This design was run with modified .lib files in place of the original ASAP7 PDK's. Gate delays, capacitances and power were changed (see the excerpt below), so these are not the results of the original ASAP7. The PDK's .lef, .gds and wire RC files are unchanged.

`src/rtl/hazard_scoreboard_unit.sv`:
```
// Pipeline hazard unit: M/W/MDU forwarding, load-use and MDU scoreboard stalls,
// branch/jump flush, data-memory wait stall, and outstanding MDU op tracking.
module hazard_scoreboard_unit #(
    parameter int unsigned REG_AW      = 5,
    parameter int unsigned NUM_REGS    = 32,
    parameter int unsigned MDU_MAX_OUT = 2,
    parameter int unsigned CNT_W       = $clog2(MDU_MAX_OUT + 1)
) (
    input  logic              clk,
    input  logic              rst_n,
    input  logic [REG_AW-1:0] rs1_D,
    input  logic [REG_AW-1:0] rs2_D,
    input  logic [REG_AW-1:0] rd_D,
    input  logic [REG_AW-1:0] rs1_E,
    input  logic [REG_AW-1:0] rs2_E,
    input  logic [REG_AW-1:0] rd_E,
    input  logic [1:0]        wb_sel_E,
    input  logic              mdu_issue_E,
    input  logic              pc_src_E,
    input  logic              jump_E,
    input  logic [REG_AW-1:0] rd_M,
    input  logic [REG_AW-1:0] rd_W,
    input  logic              reg_write_M,
    input  logic              reg_write_W,
    input  logic              dmem_stall_M,
    input  logic              mdu_done,
    input  logic [REG_AW-1:0] mdu_rd,
    output logic [1:0]        forward_a_E,
    output logic [1:0]        forward_b_E,
    output logic              stall_F,
    output logic              stall_D,
    output logic              stall_E,
    output logic              stall_M,
    output logic              flush_D,
    output logic              flush_E,
    output logic              flush_M,
    output logic              flush_W,
    output logic [CNT_W-1:0]  mdu_outstanding,
    output logic              sb_err
);

    logic [NUM_REGS-1:0] pending_q, pending_d, pend_eff;
    logic [CNT_W-1:0]    count_q, count_d;
    logic                err_q, err_d;

    logic lw_stall, mdu_e_stall, sb_stall, full_stall, redirect, accept, dec;

    function automatic logic [1:0] fwd_sel(input logic [REG_AW-1:0] rs);
        logic [1:0] sel;
        sel = 2'b00;
        if (rs != '0) begin
            if (reg_write_M && rd_M == rs) begin
                sel = 2'b10;
            end else if (reg_write_W && rd_W == rs) begin
                sel = 2'b01;
            end else if (mdu_done && mdu_rd == rs) begin
                sel = 2'b11;
            end
        end
        return sel;
    endfunction

    function automatic logic busy(input logic [REG_AW-1:0] a, input logic [NUM_REGS-1:0] v);
        logic hit;
        hit = 1'b0;
        for (int r = 1; r < NUM_REGS; r++) begin
            if (a == REG_AW'(r)) hit = v[r];
        end
        return hit;
    endfunction

    // Write-through regfile: a register completing this cycle is already free.
    always_comb begin
        for (int r = 0; r < NUM_REGS; r++) begin
            pend_eff[r] = pending_q[r] && !(mdu_done && mdu_rd == REG_AW'(r));
        end
    end

    always_comb begin
        forward_a_E = fwd_sel(rs1_E);
        forward_b_E = fwd_sel(rs2_E);
    end

    always_comb begin
        lw_stall    = (wb_sel_E == 2'b01) && (rd_E != '0) &&
                      ((rs1_D == rd_E) || (rs2_D == rd_E));
        mdu_e_stall = mdu_issue_E && (rd_E != '0) &&
                      ((rs1_D == rd_E) || (rs2_D == rd_E) || (rd_D == rd_E));
        sb_stall    = busy(rs1_D, pend_eff) || busy(rs2_D, pend_eff) || busy(rd_D, pend_eff);
        full_stall  = mdu_issue_E && (count_q == CNT_W'(MDU_MAX_OUT)) && !mdu_done;
        redirect    = pc_src_E || jump_E;
    end

    // Memory wait dominates so a pending redirect is re-evaluated once M drains.
    always_comb begin
        stall_F = 1'b0;
        stall_D = 1'b0;
        stall_E = 1'b0;
        stall_M = 1'b0;
        flush_D = 1'b0;
        flush_E = 1'b0;
        flush_M = 1'b0;
        flush_W = 1'b0;
        if (dmem_stall_M) begin
            stall_F = 1'b1;
            stall_D = 1'b1;
            stall_E = 1'b1;
            stall_M = 1'b1;
            flush_W = 1'b1;
        end else if (full_stall) begin
            stall_F = 1'b1;
            stall_D = 1'b1;
            stall_E = 1'b1;
            flush_M = 1'b1;
        end else if (redirect) begin
            flush_D = 1'b1;
            flush_E = 1'b1;
        end else if (lw_stall || mdu_e_stall || sb_stall) begin
            stall_F = 1'b1;
            stall_D = 1'b1;
            flush_E = 1'b1;
        end
    end

    always_comb begin
        accept    = mdu_issue_E && !stall_E && (rd_E != '0);
        dec       = mdu_done && (count_q != '0);
        pending_d = pending_q;
        // Clear before set so a same-register issue in the completion cycle wins.
        for (int r = 0; r < NUM_REGS; r++) begin
            if (mdu_done && mdu_rd == REG_AW'(r)) pending_d[r] = 1'b0;
            if (accept && rd_E == REG_AW'(r)) pending_d[r] = 1'b1;
        end
        count_d = count_q;
        if (accept && !dec) begin
            count_d = count_q + CNT_W'(1);
        end else if (!accept && dec) begin
            count_d = count_q - CNT_W'(1);
        end
        err_d = err_q || (mdu_done && (count_q == '0));
    end

    always_ff @(posedge clk or negedge rst_n) begin
        if (!rst_n) begin
            pending_q <= '0;
            count_q   <= '0;
            err_q     <= 1'b0;
        end else begin
            pending_q <= pending_d;
            count_q   <= count_d;
            err_q     <= err_d;
        end
    end

    assign mdu_outstanding = count_q;
    assign sb_err          = err_q;

endmodule

```
`config.mk`:
```
export PLATFORM = asap7
export DESIGN_NAME = hazard_scoreboard_unit
export DESIGN_NICKNAME = d
export VERILOG_FILES = /design/src/rtl/hazard_scoreboard_unit.sv
export SDC_FILE = /design/constraint.sdc
export NUM_CORES = 1
export LEC_CHECK = 0
export ABC_AREA = 1
export BC_NLDM_LIB_FILES = /design/modified/asap7sc7p5t_AO_RVT_FF_nldm_211120.lib /design/modified/asap7sc7p5t_INVBUF_RVT_FF_nldm_220122.lib /design/modified/asap7sc7p5t_OA_RVT_FF_nldm_211120.lib /design/modified/asap7sc7p5t_SIMPLE_RVT_FF_nldm_211120.lib /design/modified/asap7sc7p5t_SEQ_RVT_FF_nldm_220123.lib
export BUFFER_PORTS_ARGS = -buffer_cell BUFx2_ASAP7_75t_R
export CORE_ASPECT_RATIO = 1.25
export CORE_MARGIN = 1.2
export CORE_UTILIZATION = 60
export CORNER = BC
export CTS_BUF_LIST = BUFx8_ASAP7_75t_R
export DETAILED_ROUTE_END_ITERATION = 6
export GPL_TIMING_DRIVEN = 0
export PLACE_DENSITY = 0.91
export RECOVER_POWER = 25
export SYNTH_ARGS = -nofsm -noshare
export SYNTH_HDL_FRONTEND = slang
export SYNTH_SLANG_ARGS = --single-unit
export TNS_END_PERCENT = 10
```
`constraint.sdc`:
```
# times in ps, capacitances in fF
create_clock -name clk -period 270 [get_ports clk]
set_input_delay 27 -clock clk [delete_from_list [all_inputs] [get_ports clk]]
set_output_delay 27 -clock clk [all_outputs]
set_load 2 [all_outputs]
```
`asap7_excerpts/config.mk`:
```
# Some lines of asap7/config.mk
# The design's config.mk overrides what is set with ?=.
export DONT_USE_CELLS          = *x1p*_ASAP7* *xp*_ASAP7*
export DONT_USE_CELLS          += SDF* ICG*
export PLACE_DENSITY ?= 0.60
export MIN_ROUTING_LAYER       ?= M2
export MIN_CLK_ROUTING_LAYER   ?= M4
export MAX_ROUTING_LAYER       ?= M7
```
`asap7_excerpts/tech.lef`:
```
# Some lines of asap7/lef/asap7_tech_1x_201209.lef
LAYER M1
  TYPE ROUTING ;
  DIRECTION VERTICAL ;
  PITCH 0.036 ;
  WIDTH 0.018 ;
END M1
LAYER M2
  TYPE ROUTING ;
  DIRECTION HORIZONTAL ;
  WIDTH 0.018 ;
  PITCH 0.045 0.036 ;
END M2
LAYER M3
  TYPE ROUTING ;
  DIRECTION VERTICAL ;
  PITCH 0.036 ;
  WIDTH 0.018 ;
END M3
LAYER M4
  TYPE ROUTING ;
  DIRECTION HORIZONTAL ;
  PITCH 0.048 ;
  WIDTH 0.024 ;
END M4
LAYER M5
  TYPE ROUTING ;
  DIRECTION VERTICAL ;
  PITCH 0.048 ;
  WIDTH 0.024 ;
END M5
LAYER M6
  TYPE ROUTING ;
  DIRECTION HORIZONTAL ;
  PITCH 0.064 ;
  WIDTH 0.032 ;
END M6
LAYER M7
  TYPE ROUTING ;
  DIRECTION VERTICAL ;
  PITCH 0.064 ;
  WIDTH 0.032 ;
  TYPE ROUTING ;
  DIRECTION VERTICAL ;
END M7
# Some lines of asap7/lef/asap7sc7p5t_28_R_1x_220121a.lef
SITE asap7sc7p5t
  CLASS CORE ;
  SIZE 0.054 BY 0.270 ;
END asap7sc7p5t
```
`asap7_excerpts/setRC.tcl`:
```
# Some lines of asap7/setRC.tcl
# Resistance in kohm and capacitance in fF, per um of wire. Final timing uses extracted values instead.
set_layer_rc -layer M2 -resistance 4.62311E-02 -capacitance 1.84542E-01
set_layer_rc -layer M3 -resistance 3.63251E-02 -capacitance 1.53955E-01
set_layer_rc -layer M4 -resistance 2.03083E-02 -capacitance 1.89434E-01
set_layer_rc -layer M5 -resistance 1.93005E-02 -capacitance 1.71593E-01
set_layer_rc -layer M6 -resistance 1.18619E-02 -capacitance 1.76146E-01
set_layer_rc -layer M7 -resistance 1.25311E-02 -capacitance 1.47030E-01
set_wire_rc -signal -resistance 3.23151E-02 -capacitance 1.73323E-01
set_wire_rc -clock -resistance 5.13971E-02 -capacitance 1.44549E-01
```
`asap7_excerpts/modified/cells.lib`:
```
/* Modified .lib (not the original ASAP7 values) */
/* Excerpt of the modified library that the flow read. Cells: for some kinds of gate, the type with
   the most instances after synthesis (run 1). It also covers part of the worst setup path after
   layout (run 1). Delay tables are given for some arcs of that path, cut to the rows and columns
   near its slews and loads. Further tables are examples, with their first few index points only.
   Units and nominal conditions, the same in each file, are given once. Other cells, attributes and
   tables are omitted. */
/* /design/modified/asap7sc7p5t_AO_RVT_FF_nldm_211120.lib (modified) */
library (asap7sc7p5t_AO_RVT_FF_nldm_211120) {
  delay_model : table_lookup;
  capacitive_load_unit (1,ff);
  leakage_power_unit : "1pW";
  time_unit : "1ps";
  voltage_unit : "1V";
  nom_voltage : 0.77;
  lu_table_template (delay_template_7x7_x1) {
    variable_1 : input_net_transition;
    variable_2 : total_output_net_capacitance;
  }
  cell (AO21x1_ASAP7_75t_R) {
    area : 0.08748;
    leakage_power () {
      value : 54.13;
    }
    pin (Y) {
      direction : output;
      function : "(A1 * A2) + (B)";
      max_capacitance : 46.08;
    }
    pin (A1) {
      direction : input;
      capacitance : 0.700609;
    }
    pin (A2) {
      direction : input;
      capacitance : 0.716615;
    }
    pin (B) {
      direction : input;
      capacitance : 0.716943;
    }
  }
  cell (AOI21x1_ASAP7_75t_R) {
    area : 0.11664;
    pin (Y) {
      direction : output;
      function : "(!A1 * !B) + (!A2 * !B)";
      max_capacitance : 23.04;
      timing () {
        related_pin : "A2";
        timing_sense : negative_unate;
        timing_type : combinational;
        cell_rise (delay_template_7x7_x1) {
          index_1 ("5, 10, 20, 40");
          index_2 ("1.44, 2.88, 5.76, 11.52, 23.04");
          values ( \
            "6.70094, 9.32876, 14.5198, 24.8768, 45.5825", \
            "7.57059, 10.1962, 15.3848, 25.7873, 46.475", \
            "9.06322, 11.9017, 17.1415, 27.529, 48.2059", \
            "11.2383, 14.5412, 20.3937, 30.9517, 51.5331" \
          );
        }
      }
    }
    pin (A1) {
      direction : input;
      capacitance : 1.40096;
    }
    pin (A2) {
      direction : input;
      capacitance : 1.23144;
    }
    pin (B) {
      direction : input;
      capacitance : 1.40303;
    }
  }
}
/* /design/modified/asap7sc7p5t_INVBUF_RVT_FF_nldm_220122.lib (modified) */
library (asap7sc7p5t_INVBUF_RVT_FF_nldm_211120) {
  lu_table_template (delay_template_7x7_x1) {
    variable_1 : input_net_transition;
    variable_2 : total_output_net_capacitance;
  }
  cell (BUFx2_ASAP7_75t_R) {
    area : 0.0729;
    leakage_power () {
      value : 60.0152;
    }
    pin (Y) {
      direction : output;
      function : "A";
      max_capacitance : 92.16;
      timing () {
        related_pin : "A";
        timing_sense : positive_unate;
        timing_type : combinational;
        cell_rise (delay_template_7x7_x1) {
          index_1 ("5, 10, 20, 40");
          index_2 ("1.44, 2.88, 5.76, 11.52, 23.04");
          values ( \
            "11.4214, 13.4798, 17.1297, 24.0361, 37.613", \
            "12.7938, 14.8469, 18.4991, 25.4042, 38.9774", \
            "15.2259, 17.2662, 20.9091, 27.8133, 41.396", \
            "18.5278, 20.6338, 24.2887, 31.2588, 44.8475" \
          );
        }
      }
    }
    pin (A) {
      direction : input;
      capacitance : 0.663598;
    }
  }
  cell (INVx1_ASAP7_75t_R) {
    area : 0.04374;
    leakage_power () {
      value : 16.3081;
    }
    pin (Y) {
      direction : output;
      function : "!A";
      max_capacitance : 46.08;
    }
    pin (A) {
      direction : input;
      capacitance : 0.724739;
    }
  }
  cell (INVx2_ASAP7_75t_R) {
    area : 0.05832;
    pin (Y) {
      direction : output;
      function : "!A";
      max_capacitance : 92.16;
      timing () {
        related_pin : "A";
        timing_sense : negative_unate;
        timing_type : combinational;
        cell_rise (delay_template_7x7_x1) {
          index_1 ("10, 20, 40");
          index_2 ("1.44, 2.88, 5.76");
          values ( \
            "6.9052, 9.3822, 13.5634", \
            "9.08485, 12.3892, 17.4228", \
            "12.0758, 16.4462, 23.2761" \
          );
        }
      }
    }
    pin (A) {
      direction : input;
      capacitance : 1.39968;
    }
  }
}
/* /design/modified/asap7sc7p5t_OA_RVT_FF_nldm_211120.lib (modified) */
library (asap7sc7p5t_OA_RVT_FF_nldm_211120) {
  lu_table_template (delay_template_7x7_x1) {
    variable_1 : input_net_transition;
    variable_2 : total_output_net_capacitance;
  }
  cell (OAI21x1_ASAP7_75t_R) {
    area : 0.11664;
    leakage_power () {
      value : 36.6298;
    }
    pin (Y) {
      direction : output;
      function : "(!A1 * !A2) + (!B)";
      max_capacitance : 46.08;
      timing () {
        related_pin : "A1";
        timing_sense : negative_unate;
        timing_type : combinational;
        cell_rise (delay_template_7x7_x1) {
          index_1 ("5, 10, 20");
          index_2 ("0.72, 1.44, 2.88");
          values ( \
            "8.15779, 10.2078, 14.1743", \
            "9.76859, 11.7865, 15.7651", \
            "12.4568, 14.9527, 19.2145" \
          );
        }
      }
    }
    pin (A1) {
      direction : input;
      capacitance : 1.37552;
    }
    pin (A2) {
      direction : input;
      capacitance : 1.1976;
    }
    pin (B) {
      direction : input;
      capacitance : 1.53057;
    }
  }
}
/* /design/modified/asap7sc7p5t_SIMPLE_RVT_FF_nldm_211120.lib (modified) */
library (asap7sc7p5t_SIMPLE_RVT_FF_nldm_250407) {
  lu_table_template (delay_template_7x7) {
    variable_1 : input_net_transition;
    variable_2 : total_output_net_capacitance;
  }
  power_lut_template (power_template_7x7) {
    variable_1 : input_transition_time;
    variable_2 : total_output_net_capacitance;
  }
  cell (AND3x1_ASAP7_75t_R) {
    area : 0.08748;
    cell_leakage_power : 27.7274;
    leakage_power () {
      value : 27.7274;
    }
    pin (Y) {
      direction : output;
      function : "(A * B * C)";
      max_capacitance : 46.08;
      timing () {
        related_pin : "A";
        timing_sense : positive_unate;
        timing_type : combinational;
        cell_rise (delay_template_7x7) {
          index_1 ("10, 20, 40, 80");
          index_2 ("0.72, 1.44, 2.88");
          values ( \
            "16.9664, 19.5061, 23.8603", \
            "19.4497, 22.0027, 26.3705", \
            "22.7946, 25.3732, 29.8536", \
            "27.5324, 30.1375, 34.5708" \
          );
        }
      }
    }
    pin (A) {
      direction : input;
      capacitance : 0.555324;
    }
    pin (B) {
      direction : input;
      capacitance : 0.52058;
    }
    pin (C) {
      direction : input;
      capacitance : 0.548604;
    }
  }
  cell (NAND2x1_ASAP7_75t_R) {
    area : 0.08748;
    cell_leakage_power : 44.5439;
    leakage_power () {
      value : 44.5439;
    }
    pin (Y) {
      direction : output;
      function : "(!A) + (!B)";
      max_capacitance : 46.08;
      internal_power () {
        related_pin : "B";
        rise_power (power_template_7x7) {
          index_1 ("5, 10, 20");
          index_2 ("0.72, 1.44");
          values ( \
            "0.424747, 0.464386", \
            "0.387394, 0.421785", \
            "0.374189, 0.394763" \
          );
        }
      }
    }
    pin (A) {
      direction : input;
      capacitance : 1.12214;
    }
    pin (B) {
      direction : input;
      capacitance : 1.12377;
    }
  }
  cell (NAND3x1_ASAP7_75t_R) {
    area : 0.16038;
    pin (Y) {
      direction : output;
      function : "(!A) + (!B) + (!C)";
      max_capacitance : 46.08;
      timing () {
        related_pin : "B";
        timing_sense : negative_unate;
        timing_type : combinational;
        cell_rise (delay_template_7x7) {
          index_1 ("5, 10, 20");
          index_2 ("0.72, 1.44");
          values ( \
            "9.0182, 10.9902", \
            "10.5208, 12.5087", \
            "13.5145, 15.7185" \
          );
        }
      }
    }
    pin (A) {
      direction : input;
      capacitance : 1.47751;
    }
    pin (B) {
      direction : input;
      capacitance : 1.43724;
    }
    pin (C) {
      direction : input;
      capacitance : 1.38675;
    }
  }
  cell (NOR2x1_ASAP7_75t_R) {
    area : 0.08748;
    cell_leakage_power : 23.3952;
    leakage_power () {
      value : 23.3952;
    }
    pin (Y) {
      direction : output;
      function : "(!A * !B)";
      max_capacitance : 46.08;
      internal_power () {
        related_pin : "B";
        rise_power (power_template_7x7) {
          index_1 ("5, 10");
          index_2 ("0.72, 1.44, 2.88");
          values ( \
            "0.65271, 0.667794, 0.679926", \
            "0.635939, 0.648449, 0.664934" \
          );
        }
      }
    }
    pin (A) {
      direction : input;
      capacitance : 1.1766;
    }
    pin (B) {
      direction : input;
      capacitance : 1.19253;
    }
  }
  cell (NOR3x1_ASAP7_75t_R) {
    area : 0.16038;
    pin (Y) {
      direction : output;
      function : "(!A * !B * !C)";
      max_capacitance : 46.08;
      timing () {
        related_pin : "B";
        timing_sense : negative_unate;
        timing_type : combinational;
        cell_fall (delay_template_7x7) {
          index_1 ("5, 10, 20");
          index_2 ("0.72, 1.44, 2.88");
          values ( \
            "8.07012, 9.79699, 13.1322", \
            "9.45692, 11.2031, 14.5753", \
            "11.9152, 13.9845, 17.5399" \
          );
        }
      }
    }
    pin (A) {
      direction : input;
      capacitance : 1.55005;
    }
    pin (B) {
      direction : input;
      capacitance : 1.50821;
    }
    pin (C) {
      direction : input;
      capacitance : 1.46578;
    }
  }
  cell (OR5x1_ASAP7_75t_R) {
    area : 0.11664;
    cell_leakage_power : 26.0158;
    leakage_power () {
      value : 26.0158;
    }
    pin (Y) {
      direction : output;
      function : "(A) + (B) + (C) + (D) + (E)";
      max_capacitance : 46.08;
      timing () {
        related_pin : "A";
        timing_sense : positive_unate;
        timing_type : combinational;
        cell_rise (delay_template_7x7) {
          index_1 ("5, 10");
          index_2 ("0.72, 1.44, 2.88");
          values ( \
            "11.5731, 13.6408, 17.3931", \
            "13.0396, 15.107, 18.8683" \
          );
        }
      }
    }
    pin (A) {
      direction : input;
      capacitance : 0.504933;
    }
    pin (B) {
      direction : input;
      capacitance : 0.465005;
    }
    pin (C) {
      direction : input;
      capacitance : 0.463222;
    }
    pin (D) {
      direction : input;
      capacitance : 0.463583;
    }
    pin (E) {
      direction : input;
      capacitance : 0.499868;
    }
  }
  cell (TIEHIx1_ASAP7_75t_R) {
    area : 0.04374;
    cell_leakage_power : 0.510259;
    leakage_power () {
      value : 0.510259;
    }
    pin (H) {
      direction : output;
      function : "1";
    }
  }
  cell (XOR2x2_ASAP7_75t_R) {
    area : 0.16038;
    cell_leakage_power : 107.25;
    leakage_power () {
      value : 107.25;
    }
    pin (Y) {
      direction : output;
      function : "(A * !B) + (!A * B)";
      max_capacitance : 92.16;
      timing () {
        related_pin : "A";
        timing_sense : non_unate;
        timing_type : combinational;
        cell_rise (delay_template_7x7) {
          index_1 ("5, 10");
          index_2 ("1.44, 2.88");
          values ( \
            "23.2362, 25.8367", \
            "24.7122, 27.3169" \
          );
        }
      }
    }
    pin (A) {
      direction : input;
      capacitance : 0.906202;
    }
    pin (B) {
      direction : input;
      capacitance : 0.984383;
    }
  }
}
/* /design/modified/asap7sc7p5t_SEQ_RVT_FF_nldm_220123.lib (modified) */
library (asap7sc7p5t_SEQ_RVT_FF_nldm_220123) {
  lu_table_template (delay_template_7x7) {
    variable_1 : input_net_transition;
    variable_2 : total_output_net_capacitance;
  }
  power_lut_template (passive_power_template_7x1) {
    variable_1 : input_transition_time;
  }
  cell (DFFASRHQNx1_ASAP7_75t_R) {
    area : 0.37908;
    leakage_power () {
      value : 150.63;
    }
    pin (QN) {
      direction : output;
      function : "IQN";
      max_capacitance : 46.08;
      timing () {
        related_pin : "CLK";
        timing_sense : non_unate;
        timing_type : rising_edge;
        cell_rise (delay_template_7x7) {
          index_1 ("5, 10, 20");
          index_2 ("0.72, 1.44");
          values ( \
            "36.5745, 40.071", \
            "38.0744, 41.581", \
            "40.7551, 44.2621" \
          );
        }
      }
    }
    pin (CLK) {
      direction : input;
      capacitance : 0.447805;
      internal_power () {
        when : "(!D * !RESETN * !SETN * !QN)";
        rise_power (passive_power_template_7x1) {
          index_1 ("5, 10, 20");
          values ( \
            "0.52182, 0.51427, 0.506956" \
          );
        }
      }
    }
    pin (D) {
      direction : input;
      capacitance : 0.554852;
    }
    pin (RESETN) {
      direction : input;
      capacitance : 0.714589;
    }
    pin (SETN) {
      direction : input;
      capacitance : 1.03637;
    }
    ff (IQN,IQNN) {
      clear : "!SETN";
      clocked_on : "CLK";
      next_state : "!D";
      preset : "!RESETN";
    }
  }
}
```
# results with the modified .lib
* Use of the excerpt's cells after synthesis (run 1)
Cells by type:
- NOR2x1 | count 59, area 5.161 um^2
- NAND2x1 | count 50, area 4.374 um^2
- AO21x1 | count 45, area 3.937 um^2
- AOI21x1 | count 44, area 5.132 um^2
- INVx1 | count 41, area 1.793 um^2
- AND3x1 | count 39, area 3.412 um^2
- DFFASRHQNx1 | count 34, area 12.889 um^2
- XOR2x2 | count 25, area 4.010 um^2
- BUFx2 | count 11, area 0.802 um^2
- NAND3x1 | count 8, area 1.283 um^2
- INVx2 | count 6, area 0.350 um^2
- OR5x1 | count 5, area 0.583 um^2
- NOR3x1 | count 3, area 0.481 um^2
- OAI21x1 | count 3, area 0.350 um^2
- TIEHIx1 | count 1, area 0.044 um^2
- other types (23) | count 136, area 17.306 um^2
- all cells | count 510, area 61.907 um^2

* Cell delays on the worst setup path of the routed design (run 1)
Extracted parasitics: loads include the wires, and delays are computed at the effective capacitance, not at the whole load.
Start of the path: path type input to output, arrival at the input port 27.0 ps
Arc by arc:
- BUFx2 | pins A to Y, transitions rise to rise, input wire delay 0.2 ps, input slew 0.5 ps, output load 10.65 fF, arc delay 20.6 ps, output arrival 47.8 ps
- NOR2x2 | pins B to Y, transitions rise to fall, input wire delay 2.4 ps, input slew 33.6 ps, output load 3.68 fF, arc delay 14.3 ps, output arrival 64.5 ps
- INVx2 | pins A to Y, transitions fall to rise, input wire delay 0.2 ps, input slew 17.1 ps, output load 3.92 fF, arc delay 13.1 ps, output arrival 77.8 ps
- NOR2x1 | pins B to Y, transitions rise to fall, input wire delay 0.2 ps, input slew 17.6 ps, output load 2.62 fF, arc delay 13.5 ps, output arrival 91.5 ps
- AOI21x1 | pins A2 to Y, transitions fall to rise, input wire delay 0.2 ps, input slew 18.4 ps, output load 6.33 fF, arc delay 17.1 ps, output arrival 108.9 ps
- AND3x1 | pins A to Y, transitions rise to rise, input wire delay 1.8 ps, input slew 31.8 ps, output load 1.55 fF, arc delay 24.2 ps, output arrival 135.0 ps
- NOR2x1 | pins B to Y, transitions rise to fall, input wire delay 0.3 ps, input slew 14.2 ps, output load 1.51 fF, arc delay 9.8 ps, output arrival 145.0 ps
- NAND3x1 | pins B to Y, transitions fall to rise, input wire delay 0.1 ps, input slew 12.4 ps, output load 1.23 fF, arc delay 12.7 ps, output arrival 157.8 ps
- NOR2x1 | pins A to Y, transitions rise to fall, input wire delay 0.1 ps, input slew 17.2 ps, output load 1.16 fF, arc delay 11.0 ps, output arrival 168.9 ps
- NAND2x1 | pins B to Y, transitions fall to rise, input wire delay 0.1 ps, input slew 11.7 ps, output load 1.87 fF, arc delay 11.2 ps, output arrival 180.1 ps
- NOR3x1 | pins B to Y, transitions rise to fall, input wire delay 0.3 ps, input slew 16.1 ps, output load 2.79 fF, arc delay 16.1 ps, output arrival 196.4 ps
- AOI21x1 | pins A2 to Y, transitions fall to rise, input wire delay 0.3 ps, input slew 22.7 ps, output load 1.58 fF, arc delay 9.6 ps, output arrival 206.3 ps
- BUFx2 | pins A to Y, transitions rise to rise, input wire delay 0.1 ps, input slew 11.8 ps, output load 0.71 fF, arc delay 12.2 ps, output arrival 218.7 ps
- BUFx2 | pins A to Y, transitions rise to rise, input wire delay 0.1 ps, input slew 4.9 ps, output load 2.18 fF, arc delay 12.4 ps, output arrival 231.1 ps
End of the path: arrival time 231.3 ps, data required time 243.0 ps, path slack 11.7 ps

# results with the modified .lib
==> summary.md, run 1 <==
| Metric | Value |
|---|---|
| Total of max-cap violations | 0 |
| Psw | 0.355 mW |
| Synthesized instance count | 510 |
| DR DRC count | 0 |
| Core area | 99.8 sq um |
| DR WL/cell | 2.21 um |
| Share of layout cells above drive strength 1 | 32.7% |
| RSZ-0062 raised after global routing | no |
| ANT cells | 0 |
| Net Sw Frac | 33.4% |
| Final RePlAce weighted congestion | 0.592 |
| Yosys top cell by area | DFFASRHQNx1 |
| # setup viols final | 0 |
| Int Pwr | 0.708 mW |
| Total track usage | 11.5% |
| Maximum clock rate | 3870 MHz |
| Longest Clk Path Bufs | 2 |
| Worst EP arrival | 231 ps |
| Most frequent cells in the layout | BUFx2 (73), NOR2x1 (59), NAND2x1 (50) |
| Post-CTS Hold Buffers | 0 |
| Crit path required time | 243 ps |
| Final worst path period share | 95.7% |
| Synth warn | 1 |
| Die X | 11.5 um |
| Leak | 25.8 nW |
| Slowest-stage cell, CP | AND3x1 |
| Sequential power share | 39.4% |
| Status | complete, no violations |
| Avg Cell Area, Syn | 0.121 sq um |
| H-tree depth | 2 |
| GRT overflow | 0 |
| Post-cts sizing count | 0 |
| HP Class | input port to async pin |
| CTS buffer count | 5 |
| First-pass GRT wire length | 2350 um |
| Synthesized area | 61.9 sq um |
| Floorplan die height | 13.8 um |
| Crit path cell chain | BUFx2 > NOR2x2 > INVx2 > NOR2x1 > AOI21x1 > AND3x1 > NOR2x1 > NAND3x1 > NOR2x1 > NAND2x1 > NOR3x1 > AOI21x1 > BUFx2 > BUFx2 |
| Most common cell after layout, fill and taps aside | BUFx2 |
| Endpoints failing hold | 0 |
| Worst-margin pin slew | 93.5 ps |
| Slew headroom | 70.8% |
| Num Clock Sinks | 34 |
| Antenna-violating nets left | 0 |
| Worst r2r path cells | 9 |
| Critical path class | input port to primary output |
| Comb pwr share | 44.5% |
| Layout net count | 668 |
| Largest net degree at the start of global routing | 35 |
| Pins Over Slew Limit | 0 |
| Placed cell area | 70.3 sq um |
| IO Count | 71 |
| Final Cell Area | 71.3 sq um |
| Post-synthesis sequential area ratio | 20.8% |
| CP startpoint | mdu_rd[2] |
| Top cells by area, synth | DFFASRHQNx1 (21%), NOR2x1 (8.3%), AOI21x1 (8.3%) |
| DIE AREA | 158 sq um |
| End of the critical path | stall_F |
| Clk_skew | 0.860 ps |
| #FFs+latches synth | 34 |
| Clock share of power | 16.2% |
| Total negative slack | 0 ps |
| Worst hold-check slack | 5.99 ps |
| Area grow syn2layout | 15.1% |
| Synth unique cells | 38 |
| Via count | 5,083 |
| Max incr delay on CP | 24 ps |
| Initial drt markers | 139 |
| Crit path launch type | input port |
| # rows | 41 |
| Via density | 7.32 |
| Final WL | 1540 um |
| R2R Path End | pending_q[8]$_DFFE_PN0P_ |
| Port-buffer cells | 62 |
| CP endpoint kind | primary output |
| CTS tree | built |
| Clk slew on worst S/H paths | 11 ps |
| Worst reg2reg setup slack | 66 ps |
| First drt pass iteration count | 4 |
| Max VDD drop | 6.93 mV |
| Setup Buffers After CTS | 0 |
| Vias in the first global route | 4,691 |
| Min Tclk post-route | 258 ps |
| Top-area cell type share of the netlist area | 20.8% |
| Skew-Pair Late Insertion Delay | 31 ps |
| Crit-path max FO | 6 |
| Hpwl dp | 1290 um |
| Power per cell area | 14,900 mW/mm^2 |
| Starting density of the core | 62.0% |
| Critical R2R Launch | mdu_outstanding[1]$_DFFE_PN0P_ |
| Root buf cell | BUFx8 |
logic make-up (layout without fill, tap and decap cells):
group                     after synthesis  count (layout)  synth area share, %
and+or+nand+nor                       225             225                 34.8
AOI/OAI and AO/OA                     132             132                 25.2
buffers and inverters                  71             140                 6.88
xor gates and xnor gates               47              47                 12.2
DFF                                    34              34                 20.8
other                                   1              34               0.0707
per-layer routing:
| layer | vias to the layer above | global-route usage [%] | wire, um |
|---|---|---|---|
| M7 | - | 0 | 0 |
| M6 | 0 | 0 | 0 |
| M5 | 0 | 4.11 | 72 |
| M4 | 62 | 2.36 | 210 |
| M3 | 429 | 25.9 | 810 |
| M2 | 2702 | 23.0 | 440 |
| M1 | 1890 | - | - |
synth_stat cells (all sizes together):
library cell and number:
AO31 7, AND2 36, OAI21 3, AO22 8
OR5 5, TIEHI 1, XNOR2 21, NOR3 3
AO221 1, AOI22 19, AOI21 44, NOR2 64
BUF 20, INV 51, NAND3 8, AND5 1
AO32 1, AND3 39, OA21 2, DFFASRHQN 34
AOI211 1, AO21 45, OA211 1, NAND2 54
AND4 11, XOR2 26, OR3 4
state kept, by name, indices dropped and copies added (netlist names):
name / cells
sb_err: 1
mdu_outstanding: 2
pending_q: 31
critical path, delay by kind of cell:
| family | cells | cell delay, ps |
|---|---|---|
| compound gates | 2 | 27 |
| simple gates | 8 | 113 |
| buf+inv | 4 | 58 |
power by group through the flow:
stage               logic [mW]  registers [mW]  clock network (mW)
CTS                      0.470           0.419               0.171
detailed placement       0.469           0.424                   0
global route             0.487           0.422               0.175
floorplan                0.366           0.421                   0
finish                   0.473           0.419               0.172
global placement         0.462           0.422                   0
worst min path at each step:
stage	startpoint	endpoint	cells after the start	slack [ps]
floorplan	rst_n	mdu_outstanding[0]$_DFFE_PN0P_	0	10
global placement	mdu_done	sb_err$_DFF_PN0_	2	41
detailed placement	mdu_done	sb_err$_DFF_PN0_	2	41
CTS	mdu_done	sb_err$_DFF_PN0_	2	7
global route	mdu_done	sb_err$_DFF_PN0_	2	8
finish	rst_n	pending_q[11]$_DFFE_PN0P_	1	6
per-stage QoR:
stage               setup slack [ps]  power (mW)  util (%)  std cells
finish                          11.7        1.06      71.4        694
global route                    5.52        1.08      71.4        694
CTS                             15.1        1.06      71.4        694
detailed placement              15.5       0.893      70.4        687
global placement                18.2       0.885      70.4        687
floorplan                       50.3       0.787         -        543
area by class of cell:
type                    instances  area (sq um)
clock inverters                 2         0.117
multi-input cells             404          44.7
plain buffers                  20          1.79
flip-flops and latches         34          12.9
tie cells                      34          1.49
well taps                      82          2.39
clock buffers                   5         0.875
fillers                       511          28.6
inverters                      51          2.46
repair buffers                 62          4.52
(Power assumes the default switching activity.)
==> run 2, diff against run 1 <==
--- a/config.mk
+++ b/config.mk
@@ -17,6 +17,7 @@
 export GPL_TIMING_DRIVEN = 0
 export PLACE_DENSITY = 0.91
 export RECOVER_POWER = 25
+export SETUP_SLACK_MARGIN = 50.0
 export SYNTH_ARGS = -nofsm -noshare
 export SYNTH_HDL_FRONTEND = slang
 export SYNTH_SLANG_ARGS = --single-unit
# results with the modified .lib
==> run 2 against run 1 <==
Compared with the run above: cell area increased by 4.3%; largest power group unchanged; count of clock-buffer cells in the layout unchanged; power increased by 4.1%; hold slack got worse by 0.54 ps.
==> summary.md, run 2 (synthesized netlist as in run 1, its figures left out) <==
| Metric | Value |
|---|---|
| Status | complete, no violations |
| CTS buffer count | 5 |
| Max VDD drop | 7.21 mV |
| ANT cells | 0 |
| R2R Path End | pending_q[12]$_DFFE_PN0P_ |
| Int Pwr | 0.739 mW |
| End of the critical path | stall_F |
| Largest net degree at the start of global routing | 35 |
| Slowest-stage cell, CP | AND3x1 |
| Endpoints failing hold | 0 |
| Starting density of the core | 62.0% |
| Final Cell Area | 74.3 sq um |
| Layout net count | 690 |
| Post-CTS Hold Buffers | 0 |
| Psw | 0.368 mW |
| Final RePlAce weighted congestion | 0.592 |
| Maximum clock rate | 4140 MHz |
| Port-buffer cells | 62 |
| Comb pwr share | 46.6% |
| # rows | 41 |
| Pins Over Slew Limit | 0 |
| Worst-margin pin slew | 94.3 ps |
| Total of max-cap violations | 0 |
| Leak | 27.7 nW |
| Via count | 5,189 |
| Critical R2R Launch | mdu_outstanding[1]$_DFFE_PN0P_ |
| IO Count | 71 |
| Hpwl dp | 1290 um |
| Most frequent cells in the layout | BUFx2 (68), NOR2x1 (54), NAND2x1 (48) |
| Worst EP arrival | 215 ps |
| Root buf cell | BUFx8 |
| Total track usage | 12.0% |
| Num Clock Sinks | 34 |
| Net Sw Frac | 33.2% |
| DR WL/cell | 2.25 um |
| Crit path cell chain | BUFx2 > INVx1 > NOR2x1 > AND3x1 > AND3x1 > NOR2x1 > NAND3x1 > NOR2x1 > NAND2x1 > NOR3x1 > AOI21x1 > BUFx3 > BUFx6f |
| Final worst slack | 28.2 ps |
| Min Tclk post-route | 242 ps |
| CP startpoint | rd_D[1] |
| Antenna-violating nets left | 0 |
| Critical path class | input port to primary output |
| Longest Clk Path Bufs | 2 |
| DIE AREA | 158 sq um |
| Sequential power share | 37.9% |
| Power per cell area | 14,900 mW/mm^2 |
| Skew-Pair Late Insertion Delay | 31 ps |
| Worst reg2reg setup slack | 66 ps |
| Total negative slack | 0 ps |
| Share of layout cells above drive strength 1 | 37.1% |
| CTS tree | built |
| RSZ-0062 raised after global routing | yes |
| Via density | 7.25 |
| Final core utilization | 74.4% |
| Slew headroom | 70.5% |
| Max FFs per register | 31 |
| Largest reg by FF count | pending_q |
| Post-Place Setup Slack | 15.5 ps |
| Crit path launch type | input port |
| Placed cell area | 70.3 sq um |
| GRT overflow | 0 |
| Crit path required time | 243 ps |
| H-tree depth | 2 |
| Crit-path max FO | 6 |
| Worst r2r path cells | 9 |
| Max incr delay on CP | 24 ps |
| Vias in the first global route | 4,830 |
| Most used cell, CP | NOR2x1 |
| Floorplan die height | 13.8 um |
| First drt pass iteration count | 4 |
| First-pass GRT wire length | 2450 um |
| Fillers | 467 |
| Most common cell after layout, fill and taps aside | BUFx2 |
| # setup viols final | 0 |
| HP Class | input port to async pin |
| Final worst path period share | 89.6% |
| Final WL | 1610 um |
| DR DRC count | 0 |
| Die X | 11.5 um |
| Clk slew on worst S/H paths | 11 ps |
| Area grow syn2layout | 20.0% |
| CP endpoint kind | primary output |
| Clock share of power | 15.6% |
| Clk_skew | 0.914 ps |
| Initial drt markers | 85 |
| Core area | 99.8 sq um |
-- run 2: changes by cell type in the layout (fill, tap and decap cells not counted), moves of 3 or more --
| cell | previous run | this run |
|---|---|---|
| BUFx2 | 73 | 68 |
| NOR2x1 | 59 | 54 |
| INVx2 | 6 | 11 |
| BUFx3 | 5 | 27 |
| INVx1 | 42 | 37 |
| NOR2x2 | 5 | 10 |
| BUFx6f | 3 | 6 |
-- run 2: power by group through the flow --
stage | registers [mW] | logic, mW | clock network, mW
2_1_floorplan | 0.421 | 0.366 | 0
4_1_cts | 0.419 | 0.499 | 0.171
3_3_place_gp | 0.422 | 0.462 | 0
5_1_grt | 0.422 | 0.529 | 0.176
6_report | 0.419 | 0.515 | 0.172
3_5_place_dp | 0.424 | 0.469 | 0
-- run 2: how the worst min path moves through the flow --
stage               startpoint                        endpoint
floorplan                rst_n  mdu_outstanding[0]$_DFFE_PN0P_
global placement      mdu_done                sb_err$_DFF_PN0_
detailed placement    mdu_done                sb_err$_DFF_PN0_
CTS                   mdu_done                sb_err$_DFF_PN0_
global route          mdu_done                sb_err$_DFF_PN0_
finish                   rst_n       pending_q[11]$_DFFE_PN0P_
-- run 2: timing repair --
item,4_1_cts,5_1_grt
gates cloned,2,0
setup endpoints to repair,3,3
setup buffers,16,4
pin swaps,23,11
gates resized for setup,28,1
-- run 2: critical path: cells and delay by family --
family                 cells  cell delay (ps)
AND/OR/NAND/NOR            8              128
buffers and inverters      4               48
AO/OA/AOI/OAI              1                9
-- run 2: cell type report --
class                   count  area (sq um)  area share (%)
multi-input cells         404          45.1            60.8
flip-flops and latches     34          12.9            17.4
repair buffers             84          6.82            9.19
inverters                  51          2.55            3.43
well taps                  82          2.39            3.22
plain buffers              20          2.01            2.71
tie cells                  34          1.49            2.00
clock buffers               5         0.875            1.18
clock inverters             2         0.117           0.157
-- run 2: stage by stage --
| step | instances | power [mW] | hold WS [ps] |
|---|---|---|---|
| 4_1_cts | 712 | 1.09 | 5.61 |
| 5_1_grt | 716 | 1.13 | 5.85 |
| 3_5_place_dp | 687 | 0.893 | 40.9 |
| 6_report | 716 | 1.11 | 5.45 |
| 3_3_place_gp | 687 | 0.885 | 40.8 |
| 2_1_floorplan | 543 | 0.787 | 10.3 |
-- run 2: layer usage --
layer  GRT usage (%)  vias up  wire [um]
M1                 -     1934          -
M2              23.6     2690        446
M3              27.2      499        852
M4              2.71       66        224
M5              4.47        0         86
M6                 0        0          0
M7                 0        -          0
